<file path="src/rtl/udi_sd_seq.sv">
// udi_sd_seq -- issue sequencer for the UDI sum/compare datapath.
//
// Accepted operations enter a three-stage control shift register (S1..S3)
// that carries valid, sum mode, compare flag and tag. Datapath controls and
// result strobes are decoded from the stage contents, so each one appears a
// fixed number of cycles after acceptance:
//   SUM/SUMSHIFT/CMP/CMPS : sum_mode from S2, result from S3 (res_sel for CMP*)
//   BYPASS                : sum_mode from S1, result from S2
//   THR_WR                : write strobe in the accept cycle, nothing in flight
//   NOP                   : accepted, nothing in flight
//
// Optional feature: define UDI_SD_SEQ_ERR_EN to add the sticky err output.
// Opcode 111 then sets err. Without the macro, opcode 111 is treated as NOP
// and the err port is absent.
module udi_sd_seq #(
    parameter int TAG_W = 4
) (
    input  logic             gclk,
    input  logic             greset,
    input  logic             iss_valid,
    output logic             iss_ready,
    input  logic [2:0]       iss_op,
    input  logic [TAG_W-1:0] iss_tag,
    input  logic             flush,
    output logic             udi_ctl_thr_wr,
    output logic [1:0]       udi_ctl_sum_mode,
    output logic             udi_ctl_res_sel,
    output logic             res_valid,
    output logic [TAG_W-1:0] res_tag,
    output logic             busy
`ifdef UDI_SD_SEQ_ERR_EN
    ,
    output logic             err
`endif
);

    localparam logic [2:0] OP_NOP      = 3'b000;
    localparam logic [2:0] OP_THR_WR   = 3'b001;
    localparam logic [2:0] OP_SUM      = 3'b010;
    localparam logic [2:0] OP_SUMSHIFT = 3'b011;
    localparam logic [2:0] OP_BYPASS   = 3'b100;
    localparam logic [2:0] OP_CMP      = 3'b101;
    localparam logic [2:0] OP_CMPS     = 3'b110;

    localparam logic [1:0] MODE_NONE   = 2'b00;
    localparam logic [1:0] MODE_SUM    = 2'b01;
    localparam logic [1:0] MODE_SHIFT  = 2'b10;
    localparam logic [1:0] MODE_BYP    = 2'b11;

    // Stage registers; index 0 is S1, index 2 is S3.
    logic [2:0]       vld_r;
    logic [2:0]       cmp_r;
    logic [1:0]       mode_r [3];
    logic [TAG_W-1:0] tag_r  [3];

    // Decode of the offered opcode.
    logic [1:0]       op_mode_s;
    logic             op_cmp_s;
    logic             op_dp_s;

    logic             haz_byp_s;
    logic             haz_thr_s;
    logic             ready_s;
    logic             accept_s;

    // SUM-family entries own sum_mode in S2 and the result slot in S3.
    function automatic logic is_sum_fam(input logic [1:0] m);
        return (m == MODE_SUM) || (m == MODE_SHIFT);
    endfunction

    // Opcode decode into sum mode, compare flag and "occupies the pipe".
    always_comb begin
        op_mode_s = MODE_NONE;
        op_cmp_s  = 1'b0;
        op_dp_s   = 1'b0;
        case (iss_op)
            OP_NOP:      op_dp_s = 1'b0;
            OP_THR_WR:   op_dp_s = 1'b0;
            OP_SUM:      begin op_mode_s = MODE_SUM;   op_dp_s = 1'b1; end
            OP_SUMSHIFT: begin op_mode_s = MODE_SHIFT; op_dp_s = 1'b1; end
            OP_BYPASS:   begin op_mode_s = MODE_BYP;   op_dp_s = 1'b1; end
            OP_CMP:      begin op_mode_s = MODE_SUM;   op_cmp_s = 1'b1; op_dp_s = 1'b1; end
            OP_CMPS:     begin op_mode_s = MODE_SHIFT; op_cmp_s = 1'b1; op_dp_s = 1'b1; end
            default:     op_dp_s = 1'b0;  // 111: no datapath activity either way
        endcase
    end

    // Hazards: a BYPASS right behind a SUM-family op would share its sum_mode
    // and result cycles; a THR_WR must wait until any compare ahead of it has
    // reached S3 and consumed the old threshold.
    always_comb begin
        haz_byp_s = vld_r[0] & is_sum_fam(mode_r[0]);
        haz_thr_s = (vld_r[0] & cmp_r[0]) | (vld_r[1] & cmp_r[1]);
    end

    // Ready depends only on reset, stage state and the offered opcode.
    always_comb begin
        ready_s = 1'b1;
        if (greset) begin
            ready_s = 1'b0;
        end else if ((iss_op == OP_BYPASS) && haz_byp_s) begin
            ready_s = 1'b0;
        end else if ((iss_op == OP_THR_WR) && haz_thr_s) begin
            ready_s = 1'b0;
        end else begin
            ready_s = 1'b1;
        end
    end

    assign accept_s  = iss_valid & ready_s;
    assign iss_ready = ready_s;

    // Control shift register; flush and reset drop every in-flight valid,
    // including an operation accepted in the same cycle.
    always_ff @(posedge gclk) begin
        if (greset) begin
            vld_r     <= 3'b000;
            cmp_r     <= 3'b000;
            mode_r[0] <= MODE_NONE;
            mode_r[1] <= MODE_NONE;
            mode_r[2] <= MODE_NONE;
            tag_r[0]  <= {TAG_W{1'b0}};
            tag_r[1]  <= {TAG_W{1'b0}};
            tag_r[2]  <= {TAG_W{1'b0}};
        end else begin
            if (flush) begin
                vld_r <= 3'b000;
            end else begin
                vld_r <= {vld_r[1:0], accept_s & op_dp_s};
            end
            cmp_r     <= {cmp_r[1:0], op_cmp_s};
            mode_r[0] <= op_mode_s;
            mode_r[1] <= mode_r[0];
            mode_r[2] <= mode_r[1];
            tag_r[0]  <= iss_tag;
            tag_r[1]  <= tag_r[0];
            tag_r[2]  <= tag_r[1];
        end
    end

    // Datapath controls and result strobes decoded from the stage owners.
    // The hazards guarantee that at most one owner is present per output.
    always_comb begin
        udi_ctl_thr_wr   = accept_s & (iss_op == OP_THR_WR);
        udi_ctl_sum_mode = MODE_NONE;
        udi_ctl_res_sel  = vld_r[2] & cmp_r[2];
        res_valid        = 1'b0;
        res_tag          = {TAG_W{1'b0}};
        busy             = |vld_r;

        if (vld_r[1] && is_sum_fam(mode_r[1])) begin
            udi_ctl_sum_mode = mode_r[1];
        end else if (vld_r[0] && (mode_r[0] == MODE_BYP)) begin
            udi_ctl_sum_mode = MODE_BYP;
        end else begin
            udi_ctl_sum_mode = MODE_NONE;
        end

        if (vld_r[2] && is_sum_fam(mode_r[2])) begin
            res_valid = 1'b1;
            res_tag   = tag_r[2];
        end else if (vld_r[1] && (mode_r[1] == MODE_BYP)) begin
            res_valid = 1'b1;
            res_tag   = tag_r[1];
        end else begin
            res_valid = 1'b0;
            res_tag   = {TAG_W{1'b0}};
        end
    end

`ifdef UDI_SD_SEQ_ERR_EN
    localparam logic [2:0] OP_ILLEGAL = 3'b111;

    logic err_r;

    // Sticky illegal-opcode flag, cleared only by reset.
    always_ff @(posedge gclk) begin
        if (greset) begin
            err_r <= 1'b0;
        end else if (accept_s && (iss_op == OP_ILLEGAL)) begin
            err_r <= 1'b1;
        end else begin
            err_r <= err_r;
        end
    end

    assign err = err_r;
`endif

endmodule

</file>
<file path="config.mk">
export PLATFORM = ihp-sg13g2
export DESIGN_NAME = udi_sd_seq
export DESIGN_NICKNAME = d
export VERILOG_FILES = /design/src/rtl/udi_sd_seq.sv
export SDC_FILE = /design/constraint.sdc
export NUM_CORES = 1
export LEC_CHECK = 0
export BUFFER_PORTS_ARGS = -buffer_cell sg13g2_buf_1
export CORE_AREA = 24 24 87 90
export DETAILED_ROUTE_END_ITERATION = 7
export DIE_AREA = 0 0 111 114
export HOLD_SLACK_MARGIN = 0.05
export PLACE_DENSITY = 0.73
export RECOVER_POWER = 50
export SYNTH_ARGS = -nofsm -noshare
export SYNTH_HDL_FRONTEND = slang
export SYNTH_SLANG_ARGS = --single-unit
</file>
<file path="constraint.sdc">
create_clock -name gclk -period 0.8 [get_ports gclk]
set_input_delay 0 -clock gclk [delete_from_list [all_inputs] [get_ports gclk]]
set_output_delay 0 -clock gclk [all_outputs]
set_load 0.02 [all_outputs]
</file>
==> results_dict.tcl, run 1 <==
set metrics [dict create \
    run_status "finished with violations" \
    violations "setup timing" \
    yosysSeqAreaShare 0.624 \
    worst_pin_slew_ns 0.210 \
    p_seq_frac 0.775 \
    dr_wl_metal3_mm 1.18 \
    cp_max_fo 4 \
    viasPerCell 4.96 \
    ys_types 23 \
    final_common_cell "tiehi" \
    min_period_ns 0.921 \
    cts_tree "built" \
    drc 0 \
    gp_congestion 0.504 \
    slowest_delay_ns 0.20 \
    power_frac_comb 0.061 \
    port_buffers 21 \
    htreeDepth 2 \
    track_usage 0.0365 \
    pwr_density_cell_nw_per_um2 854 \
    dpl.hpwl_mm 2.21 \
    dieArea_sq_um 12700 \
    slew_viol_final 0 \
    post-place-ws_ns 0.0441 \
    core_area_sq_um 3800 \
    ant_nets 0 \
    fin_util 0.664 \
    cts_root_buf "buf_2" \
    overflow 0 \
    setup_ws_ns -0.121 \
    p_int_mw 1.85 \
    hp-class "in -> reg" \
    setup_violations 9 \
    synthCells 95 \
    critPathSlowestCell "dfrbpq_1" \
    wl_per_cell_um 19.4 \
    p_total_mw 2.16 \
    rows 16 \
    grt_setup_unrepaired "true" \
    ir_drop_mv 6.61 \
    finalWirelength_mm 3.08 \
    nWellTaps 0 \
    die_w_um 111 \
    syn_avg_cell_area_sq_um 19.8 \
    die_y_um 114 \
    clock_skew_ns 0.00118 \
    ios 22 \
    crit_chain "xor2_1 -> nand2_2 -> mux2_1 -> buf_2" \
    initialDrtViolationCount 31 \
    worstPathRequired_ns 0.80 \
    layout-drive-gt1-share 0.176 \
    numCtsBuffers 5 \
    syn_to_final_growth_pct 34.0 \
    grt_pass1_wl_mm 4.85 \
    first_pass_iters 4 \
    start_util 0.495 \
    antenna_found_initial 0 \
    crit_path_start_kind "flip-flop" \
    grt_max_degree 9 \
    fin_crit_sh 1.15 \
    p_sw_frac 0.140 \
    vias 789 \
    final_hold_viol_count 0 \
    synthesis.area_sq_um 1880 \
    drv_fanout 0 \
    clkLatencyLatePin_ns 0.19 \
    switching_power_mw 0.302 \
    grt_pass1_vias 775 \
    fmax_mhz 1090 \
    most-common-layout-cells "tiehi, nor2b_1, dfrbpq_1" \
    yosysWarnings 3 \
    maxCapViolations 0 \
    worstRegToRegCells 3 \
    fin_nets 172 \
    antenna_cells 0 \
    relSlewSlack 0.916 \
    clk_path_buf_depth 2 \
    clock_sinks 24 \
    pwr-share-clk 0.164 \
    wl_metal4_um 74 \
    worst_ep_arrival_time_ns 0.92 \
    path_clk_slew_ns 0.07 \
    critical_path_class "reg -> out" \
    p_leak_nw 94.9 \
    synth-seq-cells 24 \
    min_path_cells 3 \
    metal2_length_mm 1.81 \
    worstSetupEndpointType "output port" \
]
routing by layer:
layer / GRT usage / part of all wire
Metal5: 0 / 0.0075
Metal4: 0 / 0.024
Metal3: 0.0517 / 0.38
Metal2: 0.101 / 0.59
synthesized netlist by cell type:
cell type   n  area share
inv_1       3      0.0087
xnor2_1     2       0.015
or3_1       1      0.0067
nand2_2     1      0.0058
and2_1      7       0.034
nor4_1      2       0.012
a21o_1      2       0.013
mux2_1      4       0.039
xor2_1      1      0.0077
nor3_1      3       0.014
or2_1       2      0.0096
a22oi_1     1      0.0058
nand2_1     3       0.012
dfrbpq_1   24        0.62
nor2_1      2      0.0077
nor4_2      1       0.012
tiehi       1      0.0039
buf_1       3       0.012
nand3_1     4       0.019
nor2b_1    20       0.096
a21oi_1     3       0.014
nand2b_1    3       0.014
and3_1      2       0.013
critical path, delay by kind of cell, from the launching register on:
kind | cells | cell delay, ns
simple gates | 1 | 0.12
buf+inv | 1 | 0.10
flops | 1 | 0.20
xor+xnor | 1 | 0.15
mux | 1 | 0.16
registers in the layout (all words and copies together), names as in the netlist:
name and flops:
cmp_r 3, mode_r 6, tag_r 12, vld_r 3
power by group through the flow:
| stage | Sequential [mW] | Clock, mW | Combinational (mW) |
|---|---|---|---|
| final | 1.67 | 0.353 | 0.132 |
| after global routing | 1.67 | 0.419 | 0.146 |
| after CTS | 1.67 | 0.367 | 0.128 |
| after detailed placement | 1.70 | 0 | 0.0963 |
| after global placement | 1.70 | 0 | 0.0922 |
| after floorplan | 1.69 | 0 | 0.0669 |
layout make-up:
type                       instances  area (sq um)
clock buffer                       5          45.4
inverter                           3          16.3
timing repair buffer              39           415
multi-input combinational         64           689
tie                               24           174
fill                             187          1280
sequential                        24          1180
through the flow:
stage / setup TNS, ns / area (sq um) / hold WS [ns] / cells
final: -0.854 / 2520 / 0.0672 / 159
after global routing: -1.82 / 2520 / 0.0505 / 159
after CTS: -0.991 / 2500 / 0.0579 / 158
after detailed placement: 0 / 2200 / 0.150 / 139
after global placement: 0 / 2200 / 0.146 / 139
after floorplan: 0 / 2050 / 0.0901 / 118
kinds of logic after synthesis:
family                    synth area share
and+or+nand+nor                      0.256
AOI/OAI and AO/OA                   0.0337
xor gates and xnor gates            0.0231
buffers and inverters               0.0202
muxes                               0.0385
DFF                                  0.624
other                              0.00385
what timing repair did:
action / CTS / global route
resized for setup: 20 / 3
pin swaps: 10 / 1
endpoints found under the hold margin: 10 / 0
setup buffers: 5 / 1
endpoints found under the setup margin: 9 / 9
hold buffers: 9 / 0
path summary, 6_finish.rpt:
kind,startpoint,to,slack (ns)
hold / removal,iss_op[0],cmp_r[0],0.07
setup reg to reg,mode_r[0][1],vld_r[0],0.08
setup / recovery,mode_r[0][4],res_tag[1],-0.12
hold reg to reg,tag_r[0][0],tag_r[0][4],0.27
Note: power is estimated with default switching activity, not from simulation.
==> run 2: changes to the inputs <==
Settings changed: CTS_CLUSTER_DIAMETER set to 60.
Clock period 0.8 ns to 0.9 ns, I/O delays scaled along.
==> results_dict.tcl, run 2 (synthesis gave the netlist of run 1 again) <==
set metrics [dict create \
    top_register "tag_r" \
    multi_input_area_sq_um 670 \
    fin_crit_sh 1.01 \
    final_common_cell "tiehi" \
    p_total_mw 1.92 \
    numCtsBuffers 5 \
    ant_nets 0 \
    crit_path_start_kind "flip-flop" \
    violations "setup timing" \
    htreeDepth 2 \
    track_usage 0.0357 \
    antenna_found_initial 0 \
    run_status "finished with violations" \
    slowest_delay_ns 0.21 \
    setup_violations 2 \
    final_cell_area_sq_um 2540 \
    overflow 0 \
    clock_sinks 24 \
    fin_nets 174 \
    hold_ws_ns 0.0720 \
    finalWirelength_mm 2.95 \
    layout-drive-gt1-share 0.161 \
    setup_ws_ns -0.00460 \
    crit_chain "xnor2_1 -> nor4_2 -> nor3_2 -> buf_2" \
    clkLatencyLatePin_ns 0.19 \
    grt_pass1_wl_mm 4.70 \
    reg_top3 "tag_r (12), mode_r (6)" \
    min_period_ns 0.905 \
    critical_path_class "reg -> out" \
    worstPathRequired_ns 0.90 \
    viasPerCell 4.64 \
    grt_pass1_vias 772 \
    dp.cells 139 \
    post-place-ws_ns 0.136 \
    die_w_um 111 \
    relSlewSlack 0.926 \
    cts_tree "built" \
    regArea_sq_um 1190 \
    nWellTaps 0 \
    hp-class "in -> reg" \
    worst_pin_slew_ns 0.185 \
    die_y_um 114 \
    first_pass_iters 4 \
    ir_drop_mv 3.44 \
    largest_register_ffs 12 \
    slew_viol_final 0 \
    syn_to_final_growth_pct 35.0 \
    n_fill_cell 196 \
    worst_ep_arrival_time_ns 0.90 \
    initialDrtViolationCount 28 \
    drc 0 \
    final_hold_viol_count 0 \
    place_area_sq_um 2200 \
    rows 16 \
    pwr_density_cell_nw_per_um2 756 \
    grt_max_degree 9 \
    critPathSlowestCell "nor4_2" \
    grt_setup_unrepaired "true" \
    p_leak_nw 92.0 \
    most-common-layout-cells "tiehi, nor2b_1, buf_1" \
    ios 22 \
    worstSetupEndpointType "output port" \
    fin_util 0.668 \
    wl_per_cell_um 18.3 \
    start_util 0.495 \
    maxCapViolations 0 \
    fmax_mhz 1110 \
    clk_path_buf_depth 2 \
    cp_max_fo 3 \
    antenna_cells 0 \
    core_area_sq_um 3800 \
    path_clk_slew_ns 0.06 \
    port_buffers 21 \
    dieArea_sq_um 12700 \
    dpl.hpwl_mm 2.12 \
    drv_fanout 0 \
    gp_congestion 0.505 \
    clock_skew_ns 0.00192 \
    vias 747 \
    layoutNonFillerInstCount 161 \
    totalNegativeSetupSlack_ns -0.00642 \
    cts_root_buf "buf_2" \
]
==> run 2: cell count changes in the layout (fill, tap and decap cells not counted), sizes merged <==
cell         change
dlygate4sd3      +4
buf              -2
==> run 2: timing repair <==
action / CTS / global route
setup buffers: 3 / 1
hold buffers: 13 / 0
endpoints found under the setup margin: 8 / 8
pin swaps: 7 / 5
resized for setup: 13 / 6
hold endpoints to repair: 9 / 0
==> run 2: critical path, delay by kind of cell, from the launching register on <==
family	cells	cell delay (ns)
XOR/XNOR	1	0.10
flip-flops	1	0.20
AND/OR/NAND/NOR	2	0.29
buffers and inverters	1	0.11
==> run 2: final cells by class <==
type,instances,share of cell area
clock buffers,5,0.0178
inverters,3,0.00642
flip-flops and latches,24,0.468
repair buffers,41,0.176
tie cells,24,0.0685
multi-input cells,64,0.263
==> run 2: layer usage <==
layer | share of wire | wire, um | global-route usage
Metal2 | 0.57 | 1680 | 0.100
Metal3 | 0.41 | 1200 | 0.0494
Metal4 | 0.024 | 71 | 0
Metal5 | 0 | 0 | 0
==> run 2: worst paths after layout <==
check | startpoint | end | slack (ns) | cells after the start
min | iss_op[1] | cmp_r[0] | 0.07 | 3
max reg2reg | mode_r[0][1] | vld_r[0] | 0.12 | 4
max | mode_r[0][1] | udi_ctl_thr_wr | -0.005 | 4
min reg2reg | tag_r[0][1] | tag_r[0][5] | 0.27 | 1
==> run 2: power by group <==
part           total, mW  internal (mW)  switching (mW)
registers           1.49           1.48          0.0103
logic              0.125         0.0704          0.0545
clock network      0.309          0.111           0.198
==> run 3: changes to the inputs <==
Settings changed: ABC_AREA set to 1, PLACE_DENSITY 0.73 to 0.75.
==> results_dict.tcl, run 3 <==
set metrics [dict create \
    synthesis.area_sq_um 1950 \
    clock_skew_ns 0.00599 \
    clock_sinks 24 \
    yosys-top-cells-area "dfrbpq_1, nor2b_1, nand3_1, nand2_1, inv_1" \
    ir_drop_mv 13.1 \
    dp.cells 160 \
    drc 0 \
    die_y_um 114 \
    nWellTaps 0 \
    core_area_sq_um 3800 \
    rows 16 \
    drv_fanout 0 \
    top_register "tag_r" \
    p_sw_frac 0.138 \
    fin_nets 197 \
    port_buffers 21 \
    yosysTopAreaCellShare 0.604 \
    dpl.hpwl_mm 2.33 \
    viasPerCell 4.40 \
    path_clk_slew_ns 0.06 \
    final_hold_viol_count 0 \
    reg_top3 "tag_r (12), mode_r (6)" \
    wl_per_cell_um 16.7 \
    numCtsBuffers 5 \
    syn_avg_cell_area_sq_um 16.9 \
    totalNegativeSetupSlack_ns -0.113 \
    maxCapViolations 0 \
    synth_common_cells "dfrbpq_1, nor2b_1, inv_1" \
    fin_util 0.684 \
    ys_types 18 \
    gp_congestion 0.488 \
    grt_pass1_wl_mm 4.82 \
    crit_path_start_kind "flip-flop" \
    p_seq_frac 0.779 \
    htreeDepth 2 \
    most-common-layout-cells "tiehi, buf_1, nor2b_1, buf_2, dfrbpq_1" \
    initialDrtViolationCount 66 \
    power_frac_comb 0.061 \
    first_pass_iters 4 \
    dieArea_sq_um 12700 \
    cp_max_fo 6 \
    grt_pass1_vias 858 \
    cts_root_buf "buf_2" \
    run_status "finished with violations" \
    clkLatencyLatePin_ns 0.19 \
    synth-seq-cells 24 \
    grt_setup_unrepaired "true" \
    pwr_density_cell_nw_per_um2 734 \
    ios 22 \
    cts_tree "built" \
    r2r_slack_ns 0.09 \
    syn_to_final_growth_pct 33.6 \
    antenna_found_initial 0 \
    p_total_mw 1.91 \
    clk_path_buf_depth 2 \
    track_usage 0.0355 \
    yosysSeqAreaShare 0.604 \
    worstSetupEndpointType "output port" \
    relSlewSlack 0.940 \
    worstPathRequired_ns 0.90 \
    post-place-ws_ns 0.0998 \
    synth_top_area_cell "dfrbpq_1" \
    layout-drive-gt1-share 0.239 \
    synth.most_common_cell "dfrbpq_1" \
    start_util 0.512 \
    worst_pin_slew_ns 0.150 \
    setup_ws_ns -0.0428 \
    slew_viol_final 0 \
    worst_ep_arrival_time_ns 0.94 \
    antenna_cells 0 \
    die_w_um 111 \
    setup_violations 5 \
    fmax_mhz 1060 \
    place_area_sq_um 2260 \
    ant_nets 0 \
    largest_register_ffs 12 \
    switching_power_mw 0.264 \
    layoutNonFillerInstCount 184 \
    yosysWarnings 3 \
    p_leak_nw 86.1 \
    overflow 0 \
    synthCells 115 \
    grt_max_degree 9 \
    critical_path_class "reg -> out" \
    pwr-share-clk 0.160 \
    final_cell_area_sq_um 2600 \
    violations "setup timing" \
    hp-class "in -> reg" \
    finalWirelength_mm 3.08 \
    fin_crit_sh 1.05 \
    hold_ws_ns 0.0571 \
    synthFlopType "dfrbpq_1" \
    min_period_ns 0.943 \
    vias 809 \
    p_int_mw 1.65 \
]
## run 3: cell types whose count changed after synthesis, sizes merged, moves of 3 or more
| cell | before | now |
|---|---|---|
| nor2b | 20 | 16 |
| nand2 | 4 | 16 |
| nor2 | 2 | 8 |
| inv | 3 | 18 |
| mux2 | 4 | 0 |
| o21ai | 0 | 7 |
| nand3 | 4 | 11 |
| and2 | 7 | 0 |
| nor4 | 3 | 0 |
## run 3: worst paths after layout
check	startpoint	to	cells past startpoint
min	iss_op[1]	mode_r[0][1]	3
max reg2reg	vld_r[1]	vld_r[0]	6
min reg2reg	tag_r[0][1]	tag_r[0][5]	1
max	mode_r[0][5]	res_tag[2]	7
## run 3: layout make-up
cell class / instances / area (sq um)
fill: 201 / 1200
clock buffer: 5 / 45.4
timing repair buffer: 45 / 445
inverter: 18 / 114
tie: 24 / 174
multi-input combinational: 68 / 630
sequential: 24 / 1190
## run 3: cell families after synthesis
kind of cell / share of synthesized area
AND/OR/NAND/NOR: 0.262
buffers and inverters: 0.0792
flip-flops: 0.604
AO/OA/AOI/OAI: 0.0513
other: 0.00373
## run 3: critical path, stage by stage (launching register included)
cell	delay, ns
dfrbpq_2	0.21
a21oi_2	0.05
o21ai_1	0.04
buf_2	0.12
buf_2	0.09
nand3_1	0.06
o21ai_1	0.05
buf_2	0.12
## run 3: routing by layer
layer,track usage,wire length (um),up-vias
Metal4,0,35,0
Metal1,-,-,489
Metal5,0,0,-
Metal3,0.0517,1230,8
Metal2,0.0964,1810,312
## run 3: power groups by stage
stage                     clock [mW]  combinational, mW  sequential [mW]
after detailed placement           0             0.0884             1.51
after floorplan                    0             0.0623             1.50
after global routing           0.360              0.132             1.48
final                          0.305              0.117             1.49
after global placement             0             0.0854             1.51
after CTS                      0.322              0.112             1.48
## run 3: what timing repair did
item | 4_1_cts | 5_1_grt
pin swaps | 4 | 8
hold endpoints to repair | 8 | 0
endpoints found under the setup margin | 6 | 9
setup buffers | 3 | 7
resized for setup | 13 | 15
hold buffers | 9 | 0
